===== src/rtl/sdfm_input_ctl_if.sv =====
// Bundle of modulator pins, channel configuration and recovered-bit outputs
// for one sigma-delta input qualifier channel.
interface sdfm_input_ctl_if;
    logic       DSDIN;
    logic       SDCLK;
    logic [1:0] reg_filtmode;
    logic [3:0] reg_filtdiv;
    logic       reg_filten;
    logic       reg_faultclr;
    logic       bit_data;
    logic       bit_valid;
    logic       MCLK_OUT;
    logic       clk_fault;
    logic       dbg_locked;

    modport master (
        output DSDIN, SDCLK, reg_filtmode, reg_filtdiv, reg_filten, reg_faultclr,
        input  bit_data, bit_valid, MCLK_OUT, clk_fault, dbg_locked
    );

    modport slave (
        input  DSDIN, SDCLK, reg_filtmode, reg_filtdiv, reg_filten, reg_faultclr,
        output bit_data, bit_valid, MCLK_OUT, clk_fault, dbg_locked
    );
endinterface


===== src/rtl/sdfm_input_ctl.sv =====
// Sigma-delta input qualifier: synchronizes DSDIN/SDCLK, recovers one bit per
// modulator bit (rising, falling, Manchester or internal clock) and flags a dead clock.
module sdfm_input_ctl #(
    parameter int TIMEOUT = 255
) (
    input  logic             SYSCLK,
    input  logic             SYSRST,
    sdfm_input_ctl_if.slave  bus
);
    // bit_valid is a one-cycle strobe with no backpressure; bit_data is
    // meaningful only in a cycle where bit_valid is 1.

    typedef enum logic {UNLOCKED = 1'b0, LOCKED = 1'b1} lock_t;

    localparam logic [15:0] TCNT_MAX = 16'(TIMEOUT);

    lock_t       lock_state;
    logic        din_s1, din_s2, din_s3;
    logic        sck_s1, sck_s2, sck_s3;
    logic [1:0]  mode_q;
    logic [6:0]  ecnt;
    logic [3:0]  dcnt;
    logic [15:0] tcnt;
    logic        bit_data_q, bit_valid_q, mclk_q, fault_q;

    logic        clr, rise, fall, dedge, qual, mid_ok;
    logic [3:0]  div_eff;
    logic [6:0]  half7, thresh, ecnt_max;

    assign clr      = SYSRST | ~bus.reg_filten | (bus.reg_filtmode != mode_q);
    assign rise     = sck_s2 & ~sck_s3;
    assign fall     = ~sck_s2 & sck_s3;
    assign dedge    = din_s2 ^ din_s3;
    // Manchester timing uses D=1 when D=0 so the threshold stays above one half-bit.
    assign div_eff  = (bus.reg_filtdiv == 4'd0) ? 4'd1 : bus.reg_filtdiv;
    assign half7    = 7'(div_eff) + 7'd1;
    assign thresh   = 7'((half7 + (half7 << 1)) >> 1);
    assign ecnt_max = half7 << 2;
    assign mid_ok   = (lock_state == UNLOCKED) || (ecnt >= thresh);

    always_comb begin
        qual = 1'b0;
        case (bus.reg_filtmode)
            2'd0:    qual = rise;
            2'd1:    qual = fall;
            2'd2:    qual = dedge;
            default: qual = 1'b0;
        endcase
    end

    always_ff @(posedge SYSCLK) begin
        if (SYSRST) begin
            {din_s1, din_s2, din_s3} <= 3'b000;
            {sck_s1, sck_s2, sck_s3} <= 3'b000;
            mode_q <= 2'd0;
        end else begin
            din_s1 <= bus.DSDIN;
            din_s2 <= din_s1;
            din_s3 <= din_s2;
            sck_s1 <= bus.SDCLK;
            sck_s2 <= sck_s1;
            sck_s3 <= sck_s2;
            mode_q <= bus.reg_filtmode;
        end
    end

    always_ff @(posedge SYSCLK) begin
        if (clr) begin
            lock_state  <= UNLOCKED;
            ecnt        <= 7'd0;
            dcnt        <= 4'd0;
            tcnt        <= 16'd0;
            bit_data_q  <= 1'b0;
            bit_valid_q <= 1'b0;
            mclk_q      <= 1'b0;
        end else begin
            bit_valid_q <= 1'b0;
            case (bus.reg_filtmode)
                2'd0: if (rise) begin
                    bit_data_q  <= din_s3;
                    bit_valid_q <= 1'b1;
                end
                2'd1: if (fall) begin
                    bit_data_q  <= din_s3;
                    bit_valid_q <= 1'b1;
                end
                2'd2: begin
                    // Edges closer than T to the last accepted one are bit boundaries.
                    if (dedge && mid_ok) begin
                        bit_data_q  <= din_s2;
                        bit_valid_q <= 1'b1;
                        ecnt        <= 7'd0;
                        lock_state  <= LOCKED;
                    end else if (ecnt >= ecnt_max) begin
                        lock_state <= UNLOCKED;
                    end else begin
                        ecnt <= ecnt + 7'd1;
                    end
                end
                default: begin
                    if (dcnt == bus.reg_filtdiv) begin
                        dcnt   <= 4'd0;
                        mclk_q <= ~mclk_q;
                        if (mclk_q) begin
                            bit_data_q  <= din_s2;
                            bit_valid_q <= 1'b1;
                        end
                    end else begin
                        dcnt <= dcnt + 4'd1;
                    end
                end
            endcase

            if (bus.reg_filtmode == 2'd3 || qual)
                tcnt <= 16'd0;
            else if (tcnt < TCNT_MAX)
                tcnt <= tcnt + 16'd1;
        end
    end

    always_ff @(posedge SYSCLK) begin
        if (SYSRST || !bus.reg_filten)
            fault_q <= 1'b0;
        else if (bus.reg_filtmode != 2'd3 && tcnt == TCNT_MAX)
            fault_q <= 1'b1;
        else if (bus.reg_faultclr)
            fault_q <= 1'b0;
    end

    assign bus.bit_data   = bit_data_q;
    assign bus.bit_valid  = bit_valid_q;
    assign bus.MCLK_OUT   = mclk_q;
    assign bus.clk_fault  = fault_q;
    assign bus.dbg_locked = (lock_state == LOCKED);
endmodule


===== src/flat_wrapper.sv =====
// flat-port wrapper written by rule: the top's interface ports become plain ports
module sdfm_input_ctl_flat 
#(
    parameter int TIMEOUT = 255
)
  (SYSCLK, SYSRST, bus_DSDIN, bus_SDCLK, bus_reg_filtmode, bus_reg_filtdiv, bus_reg_filten, bus_reg_faultclr, bus_bit_data, bus_bit_valid, bus_MCLK_OUT, bus_clk_fault, bus_dbg_locked);
  sdfm_input_ctl_if bus_i ();
  input  logic SYSCLK;
  input  logic SYSRST;
  input wire logic [$bits(bus_i.DSDIN)-1:0] bus_DSDIN;
  input wire logic [$bits(bus_i.SDCLK)-1:0] bus_SDCLK;
  input wire logic [$bits(bus_i.reg_filtmode)-1:0] bus_reg_filtmode;
  input wire logic [$bits(bus_i.reg_filtdiv)-1:0] bus_reg_filtdiv;
  input wire logic [$bits(bus_i.reg_filten)-1:0] bus_reg_filten;
  input wire logic [$bits(bus_i.reg_faultclr)-1:0] bus_reg_faultclr;
  output wire logic [$bits(bus_i.bit_data)-1:0] bus_bit_data;
  output wire logic [$bits(bus_i.bit_valid)-1:0] bus_bit_valid;
  output wire logic [$bits(bus_i.MCLK_OUT)-1:0] bus_MCLK_OUT;
  output wire logic [$bits(bus_i.clk_fault)-1:0] bus_clk_fault;
  output wire logic [$bits(bus_i.dbg_locked)-1:0] bus_dbg_locked;
  assign bus_i.DSDIN = bus_DSDIN;
  assign bus_i.SDCLK = bus_SDCLK;
  assign bus_i.reg_filtmode = bus_reg_filtmode;
  assign bus_i.reg_filtdiv = bus_reg_filtdiv;
  assign bus_i.reg_filten = bus_reg_filten;
  assign bus_i.reg_faultclr = bus_reg_faultclr;
  assign bus_bit_data = bus_i.bit_data;
  assign bus_bit_valid = bus_i.bit_valid;
  assign bus_MCLK_OUT = bus_i.MCLK_OUT;
  assign bus_clk_fault = bus_i.clk_fault;
  assign bus_dbg_locked = bus_i.dbg_locked;
  sdfm_input_ctl #(.TIMEOUT(TIMEOUT)) u_core (.SYSCLK(SYSCLK), .SYSRST(SYSRST), .bus(bus_i));
endmodule

===== config.mk =====
export PLATFORM = ihp-sg13g2
export DESIGN_NAME = sdfm_input_ctl_flat
export DESIGN_NICKNAME = d
export VERILOG_FILES = /design/src/rtl/sdfm_input_ctl_if.sv /design/src/rtl/sdfm_input_ctl.sv /design/src/flat_wrapper.sv
export SDC_FILE = /design/constraint.sdc
export NUM_CORES = 1
export LEC_CHECK = 0
export ABC_AREA = 1
export ABC_CLOCK_PERIOD_IN_PS = 2500
export BUFFER_PORTS_ARGS = -buffer_cell sg13g2_buf_2
export CAP_MARGIN = 40
export CORE_MARGIN = 20
export CORE_UTILIZATION = 40
export CTS_CLUSTER_SIZE = 6
export DETAILED_ROUTE_END_ITERATION = 6
export PLACE_DENSITY = 0.55
export SLEW_MARGIN = 20
export SYNTH_ARGS = -nofsm -noshare
export SYNTH_HDL_FRONTEND = slang
export SYNTH_SLANG_ARGS = --single-unit

===== constraint.sdc =====
create_clock -name SYSCLK -period 2.5 [get_ports SYSCLK]
set_input_delay 0.375 -clock SYSCLK [delete_from_list [all_inputs] [get_ports SYSCLK]]
set_output_delay 0.375 -clock SYSCLK [all_outputs]
set_load 0.03 [all_outputs]

==> results of run 1 <==
## cells in the mapped netlist
library cell / instances / area share, %
inv_4: 2 / 0.55
nor3_2: 2 / 0.83
o21ai_1: 14 / 3.2
nor3_1: 11 / 2.5
nor2b_2: 1 / 0.32
xnor2_1: 14 / 5.2
nand2b_2: 1 / 0.37
nor2_2: 3 / 0.83
inv_1: 30 / 4.2
nor2b_1: 10 / 2.3
nand4_1: 2 / 0.55
nand3_1: 12 / 2.8
buf_2: 1 / 0.23
or2_1: 1 / 0.23
dfrbpq_1: 40 / 50
a21oi_2: 2 / 0.74
a21oi_1: 14 / 3.2
a21o_1: 2 / 0.65
xor2_1: 5 / 1.8
nand2_2: 10 / 2.8
nand2b_1: 3 / 0.69
nor2_1: 41 / 7.6
buf_8: 2 / 1.2
buf_4: 3 / 1.1
inv_2: 1 / 0.18
tiehi: 1 / 0.18
nand2_1: 26 / 4.8
and2_1: 4 / 0.92
## worst paths after layout
kind,endpoint,depth (start not counted)
hold reg to reg,u_core.sck_s2,1
setup / recovery,u_core.tcnt[3],8
setup reg to reg,u_core.tcnt[3],7
hold / removal,u_core.sck_s2,1
## critical path, cell delays in order
cell,delay [ns]
buf_2,0.09
xnor2_1,0.10
nand3_1,0.30
inv_2,0.21
nand3_1,0.15
buf_1,0.16
buf_1,0.17
nor3_1,0.13
## layer usage
metal	wire length [um]	GRT usage, %	vias up
Metal4	40	0	0
Metal3	2669	7.379	6
Metal1	-	-	920
Metal2	2790	10.20	670
Metal5	0	0	-
## cell type report
| class | instances | area (um2) |
|---|---|---|
| fillers | 569 | 4939 |
| flip-flops and latches | 40 | 1960 |
| multi-input cells | 178 | 1666 |
| tie cells | 40 | 290.3 |
| inverters | 33 | 192.3 |
| repair buffers | 19 | 166.9 |
| clock buffers | 9 | 130.6 |
## report_power, final
part	total (mW)	internal, mW	switching [mW]
sequential	0.875	0.872	0.00266
combinational	0.0708	0.0260	0.0448
clock	0.271	0.132	0.139
## stage by stage
stage               hold WS [ns]  util, %  power [mW]
floorplan                 0.2458        -      0.9419
global placement          0.2476    45.75      0.9556
detailed placement        0.2502    45.75      0.9564
CTS                       0.2614    47.15       1.231
global route              0.2650    47.15       1.266
finish                    0.2574    47.15       1.217
## sequential cells by signal, indices dropped and copies added, names as in the netlist
name                   flops
u_core.bus.MCLK_OUT        1
u_core.ecnt                7
u_core.din_s3              1
u_core.sck_s2              1
u_core.din_s1              1
u_core.sck_s3              1
u_core.tcnt               16
u_core.dcnt                4
u_core.bus.dbg_locked      1
u_core.bus.bit_data        1
u_core.din_s2              1
u_core.sck_s1              1
u_core.bus.clk_fault       1
u_core.bus.bit_valid       1
u_core.mode_q              2
## logic make-up (layout without fill, tap and decap cells)
group	Yosys count	count (layout)	synth area share (%)
XOR/XNOR	19	19	7.027
flip-flops	40	40	49.93
other	1	40	0.1849
AO/OA/AOI/OAI	32	32	7.859
buffers and inverters	39	61	7.443
AND/OR/NAND/NOR	127	127	27.55
==> results.toml, run 1 <==
[setup_path]
crit_type = "input pin to flop"
crit_required_ns = 2.59
r2r_start = "u_core.mode_q[0]"
start_kind = "input pin"
crit_arrival_ns = 1.68
r2r_setup_slack_ns = 0.97
cp-end-kind = "flop"
critPathLaunch = "bus_reg_filtmode[1]"
cp_max_fo = 8

[clock_network]
cts_root_buffer = "buf_4"
cts-resized-gates = 0
post-cts-setup-buffer-count = 0
numClockSinks = 40
hold_buffers = 0
max-clock-path-buffers = 2
clk_pin_slew_ns = 0.04
cts_buffers = 9
cts_tree = "done"
htree_levels = 3
clock_latency_ns = 0.23

[layout]
final_layout_size_suffix_gt1_share_pct = 14.73
nNetsFinal = 333
antenna_cells = 0
stdcell_area_um2 = 4405
stdcell_count = 319
most-common-layout-cells = "nor2_1 (41), dfrbpq_1 (40), tiehi (40)"
syn_to_final_growth_pct = 12.25
final_common_cell = "nor2_1"

[synthesis]
ys_ff_latch = 40
syn_area_um2 = 3925
synth_cells = 258
ys_seq_area_share_pct = 49.93
yosys.cell_types.count = 28
yosys_warnings = 1
postSynthAreaPerCell_um2 = 15.21

[route]
drcViolationCount = 0
antenna_left = 0
firstDrtPassIters = 4
num_vias = 1596
via_per_inst = 5.003
routedWlPerCell_um = 17.24
drt_iter0_drc = 75
drt-total-wl_um = 5500

[sta]
skew_ns = 0.004918
tns_ns = 0
hold_violations = 0
grt_setup_unrepaired = "false"
final-setup-viol-count = 0
period_needed_ns = 1.588
fmax_ghz = 0.6295
post-route-period-util_pct = 63.54
worstMarginPinSlew_ns = 0.3421
slew_violations = 0
setup_slack_ns = 0.9115
slew_headroom_pct = 86.35
fanout_violations = 0

[die]
die_w_um = 139.1
initial_core_util_pct = 42.00
core_um2 = 9344
die_h_um = 139.1
ios = 17
dieArea_um2 = 19330
taps = 0
row_count = 25

[placed_design]
post-dp-hpwl_um = 4249
dp_slack_ns = 0.6429
io_buffers = 16
dpl_cell_area_um2 = 4275
gp_congestion = 0.4903
placed_cells = 310

[hold_path]
min_from = "u_core.sck_s1"
hold_class = "flop to flop"

[global_routing]
grt_start_max_net_pins = 9
grt.overflow.total = 0
grt_use_total_pct = 4.314
grt_antenna_before_repair = 0
grt_pass1_vias = 1650
grt_pass1_wl_um = 9244

[status]
status = "complete, no violations"

[power]
ir_drop_v = 0.001713
power_density_nw_per_um2 = 276.2
p_leak_nw = 323.1

[run]
cap_violations = 0
No activity file was read; power rests on OpenSTA's default activity.
==> run 2, diff against run 1 <==
Settings changed: ABC_AREA 1 to 0, ABC_CLOCK_PERIOD_IN_PS 2500 to 1580.
Clock period 2.5 ns to 1.58 ns, I/O delays scaled along.
==> results.toml, run 2 <==
[die]
core_um2 = 9954
taps = 0
initial_core_util_pct = 41.51
ios = 17
die_w_um = 141.6
die_h_um = 141.6
dieArea_um2 = 20060
row_count = 26

[placed_design]
gp_congestion = 0.4688
post-dp-hpwl_um = 4902
io_buffers = 16

[setup_path]
crit_type = "flop to flop"
crit_end = "u_core.ecnt[5]"
worstPathCellList = "or2_1 > and3_1 > nand3_1 > a22oi_1 > buf_1 > nor2_1 > o21ai_1 > mux2_1"
r2r_start = "u_core.ecnt[3]"
critPathSlowestCell = "dfrbpq_1"
crit_arrival_ns = 1.51
r2r_setup_slack_ns = 0.18
start_kind = "flop"
cp-end-kind = "flop"
slowest_delay_ns = 0.27
critPathLaunch = "u_core.ecnt[3]"
cp_max_fo = 8
r2r-end = "u_core.ecnt[5]"
crit_required_ns = 1.69
reg2reg_depth = 8

[route]
via_per_inst = 5.464
wl_metal2_um = 3733
drt_iter0_drc = 64
metal4_length_um = 45
antenna_left = 0
routedWlPerCell_um = 19.53
drcViolationCount = 0
route.metal3.wl_um = 2530
firstDrtPassIters = 4
num_vias = 1765
drt-total-wl_um = 6308

[synthesis]
synth_top_cells_by_area = "dfrbpq_1 (47%), xnor2_1 (4.6%), o21ai_1 (4.2%), nor2_1 (3.9%), nor2b_1 (3.3%)"
ys_ff_latch = 40
synth_top_area_share_pct = 47.43
synth_cells = 255
synth_ff_type = "dfrbpq_1"
yosys.cell_types.count = 33
postSynthAreaPerCell_um2 = 16.20
synth_top_area_cell = "dfrbpq_1"
ys_seq_area_share_pct = 47.43
yosys_warnings = 1
synth_common_cells = "dfrbpq_1 (40), nor2_1 (22), o21ai_1 (19)"
syn_area_um2 = 4131
synth.most_common_cell = "dfrbpq_1"

[layout]
regMostFlops = "u_core.tcnt"
seqCellArea_um2 = 1960
multi_input_area_um2 = 1907
antenna_cells = 0
final_layout_size_suffix_gt1_share_pct = 9.598
fill_cells = 607
reg.largest.list = "u_core.tcnt (16), u_core.ecnt (7), u_core.dcnt (4)"
nNetsFinal = 337
most-common-layout-cells = "dfrbpq_1 (40), tiehi (40), nor2_1 (22)"
largest_reg_flops = 16
syn_to_final_growth_pct = 12.34

[global_routing]
grt.overflow.total = 0
grt_start_max_net_pins = 9
grt_antenna_before_repair = 0
grt_pass1_wl_um = 10100
grt_use_total_pct = 4.535
grt_pass1_vias = 1724

[clock_network]
max-clock-path-buffers = 2
post-cts-setup-buffer-count = 0
cts-resized-gates = 0
hold_buffers = 0
cts_tree = "done"
clk_pin_slew_ns = 0.04
numClockSinks = 40
clock_latency_ns = 0.22
cts_buffers = 9
cts_root_buffer = "buf_4"
htree_levels = 3

[sta]
skew_ns = 0.005212
fmax_ghz = 0.7152
tns_ns = 0
hold_violations = 0
grt_setup_unrepaired = "false"
final-setup-viol-count = 0
fanout_violations = 0
period_needed_ns = 1.398
worstMarginPinSlew_ns = 0.3342
slew_violations = 0
slew_headroom_pct = 86.67
post-route-period-util_pct = 88.49

[run]
cap_violations = 0

[power]
ir_drop_v = 0.004663
p_leak_nw = 346.2
power_density_nw_per_um2 = 414.4
finalPower_mw = 1.923

[hold_path]
hold_class = "input pin to flop"

[status]
status = "complete, no violations"
[run 2: worst min-delay path by stage]
stage | from | to | cells past startpoint
2_1_floorplan | u_core.din_s1 | u_core.din_s2 | 1
3_3_place_gp | u_core.din_s1 | u_core.din_s2 | 1
3_5_place_dp | u_core.din_s1 | u_core.din_s2 | 1
4_1_cts | bus_DSDIN | u_core.din_s1 | 2
5_1_grt | bus_SDCLK | u_core.sck_s1 | 2
6_report | bus_SDCLK | u_core.sck_s1 | 2
[run 2: cells by family (layout without fill, tap and decap cells)]
kind of cell              Yosys count  after routing  share of synthesized area [%]
DFF                                40             40                          47.43
xor gates and xnor gates           20             20                          7.027
buffers and inverters              25             54                          6.237
AOI/OAI and AO/OA                  48             48                          11.72
and+or+nand+nor                   119            119                          26.53
muxes                               2              2                         0.8784
other                               1             40                         0.1757
[run 2: metrics by stage]
stage	cells	cell area (um2)	setup slack, ns	util, %	hold WS [ns]
final	323	4641	0.1818	46.63	0.1674
after global routing	323	4641	0.02681	46.63	0.1435
after CTS	323	4641	0.1758	46.63	0.1549
after detailed placement	314	4511	0.02117	45.32	0.2559
after global placement	314	4511	0.01188	45.32	0.2479
after floorplan	294	4414	0.3236	-	0.2464
[run 2: layer usage]
| layer | share of wire, % | global-route usage (%) | vias to the layer above |
|---|---|---|---|
| Metal2 | 59 | 12.30 | 756 |
| Metal1 | - | - | 993 |
| Metal4 | 0.71 | 0 | 0 |
| Metal5 | 0 | 0 | - |
| Metal3 | 40 | 6.564 | 16 |
[run 2: layout make-up]
| class | count | area share [%] |
|---|---|---|
| clock buffer | 9 | 2.815 |
| inverter | 12 | 1.407 |
| multi-input combinational | 189 | 41.09 |
| sequential | 40 | 42.22 |
| tie | 40 | 6.255 |
| timing repair buffer | 33 | 6.216 |
[run 2: worst max-delay path, delay by kind of cell (launching register included)]
| kind | cells | cell delay [ns] |
|---|---|---|
| flops | 1 | 0.27 |
| simple gates | 4 | 0.41 |
| mux | 1 | 0.11 |
| compound gates | 2 | 0.33 |
| buf+inv | 1 | 0.17 |
[run 2: report_power, final]
part	total [mW]	internal, mW	switching [mW]
clock	0.427	0.209	0.218
combinational	0.115	0.0469	0.0679
sequential	1.38	1.38	0.00364
==> run 3, diff against run 2 <==
Settings changed: CELL_PAD_IN_SITES_DETAIL_PLACEMENT from default to 1, CELL_PAD_IN_SITES_GLOBAL_PLACEMENT from default to 2, PLACE_DENSITY 0.55 to default, PLACE_DENSITY_LB_ADDON from default to 0.05.
==> results.toml, run 3 (synthesized netlist as in run 2, its figures left out) <==
[layout]
fill_cells = 709
most-common-layout-cells = "dfrbpq_1 (40), tiehi (40), buf_1 (24)"
multi_input_area_um2 = 1907
fin_util_pct = 47.17
antenna_cells = 0
final_layout_size_suffix_gt1_share_pct = 8.761
nNetsFinal = 345
largest_reg_flops = 16
reg.largest.list = "u_core.tcnt (16), u_core.ecnt (7), u_core.dcnt (4)"
seqCellArea_um2 = 1960
syn_to_final_growth_pct = 13.66
regMostFlops = "u_core.tcnt"

[placed_design]
dp_slack_ns = 0.01296
gp_congestion = 0.4762
post-dp-hpwl_um = 5417
io_buffers = 16

[setup_path]
r2r_setup_slack_ns = 0.15
worstPathCellList = "buf_1 > nand2b_1 > nand4_1 > a21oi_1 > a22oi_1 > buf_1 > or4_1 > a21oi_1 > a21o_1"
crit_arrival_ns = 1.54
cp_max_fo = 7
critPathLaunch = "u_core.ecnt[3]"
r2r-end = "u_core.ecnt[4]"
r2r_start = "u_core.ecnt[3]"
critPathSlowestCell = "dfrbpq_1"
cp-end-kind = "flop"
start_kind = "flop"
reg2reg_depth = 9
crit_required_ns = 1.69
crit_type = "flop to flop"
slowest_delay_ns = 0.24

[sta]
post-route-period-util_pct = 90.39
period_needed_ns = 1.428
hold_violations = 0
setup_slack_ns = 0.1519
fmax_ghz = 0.7002
tns_ns = 0
worstMarginPinSlew_ns = 0.2578
fin_hold_ws_ns = 0.1625
slew_violations = 0
grt_setup_unrepaired = "false"
slew_headroom_pct = 89.72
fanout_violations = 0
final-setup-viol-count = 0
skew_ns = 0.003725

[route]
num_vias = 1781
metal4_length_um = 27
route.metal3.wl_um = 2808
drt_iter0_drc = 103
routedWlPerCell_um = 20.79
via_per_inst = 5.381
drcViolationCount = 0
firstDrtPassIters = 4
drt-total-wl_um = 6883
antenna_left = 0
wl_metal2_um = 4047

[clock_network]
cts_buffers = 9
hold_buffers = 0
htree_levels = 3
clock_latency_ns = 0.23
cts-resized-gates = 0
cts_root_buffer = "buf_4"
max-clock-path-buffers = 2
numClockSinks = 40
clk_pin_slew_ns = 0.04
cts_tree = "done"

[hold_path]
min_delay_path_depth = 2
hold_class = "input pin to flop"
min_from = "bus_SDCLK"
hold_end = "u_core.sck_s1"

[run]
cap_violations = 0

[global_routing]
grt_pass1_vias = 1901
grt.overflow.total = 0
grt_antenna_before_repair = 0
grt_start_max_net_pins = 9
grt_pass1_wl_um = 11170
grt_use_total_pct = 5.005

[power]
ir_drop_v = 0.003869
power_density_nw_per_um2 = 410.3
p_leak_nw = 314.9

[die]
taps = 0
ios = 17
row_count = 26
dieArea_um2 = 20060
core_um2 = 9954
initial_core_util_pct = 41.51
die_w_um = 141.6
die_h_um = 141.6

[status]
status = "complete, no violations"
## run 3: worst max-delay path by stage
stage | endpoint | slack (ns)
after floorplan | u_core.ecnt[5] | 0.32
after global placement | u_core.ecnt[5] | -0.003
after detailed placement | u_core.ecnt[5] | 0.01
after CTS | u_core.ecnt[5] | 0.11
after global routing | u_core.ecnt[3] | 0.03
final | u_core.ecnt[4] | 0.15
## run 3: routing by layer
layer | vias to the layer above | track usage [%] | part of all wire (%)
Metal1 | 1012 | - | -
Metal2 | 765 | 13.25 | 59
Metal3 | 4 | 7.492 | 41
Metal4 | 0 | 0 | 0.39
Metal5 | - | 0 | 0
## run 3: stage by stage
stage / power, mW / area, um2 / instances
final: 1.927 / 4696 / 331
after detailed placement: 1.515 / 4543 / 319
after global routing: 1.997 / 4696 / 331
after floorplan: 1.488 / 4414 / 294
after global placement: 1.514 / 4543 / 319
after CTS: 1.945 / 4674 / 328
## run 3: critical path: cells and delay by family (launching register included)
kind	cells	cell delay [ns]
AOI/OAI and AO/OA	4	0.43
and+or+nand+nor	3	0.39
DFF	1	0.24
buffers and inverters	2	0.25
## run 3: power by group
| group | switching (mW) | internal (mW) |
|---|---|---|
| Combinational | 0.0706 | 0.0481 |
| Clock | 0.218 | 0.209 |
| Sequential | 0.00358 | 1.38 |
## run 3: timing repair
item,CTS,global route
hold endpoints to repair,0,0
endpoints found under the setup margin,0,1
setup buffers,0,3
## run 3: layout make-up
class,instances,area share (%)
tie cells,40,6.182
inverters,12,1.391
clock buffers,9,2.782
flip-flops and latches,40,41.73
multi-input cells,189,40.61
repair buffers,41,7.303
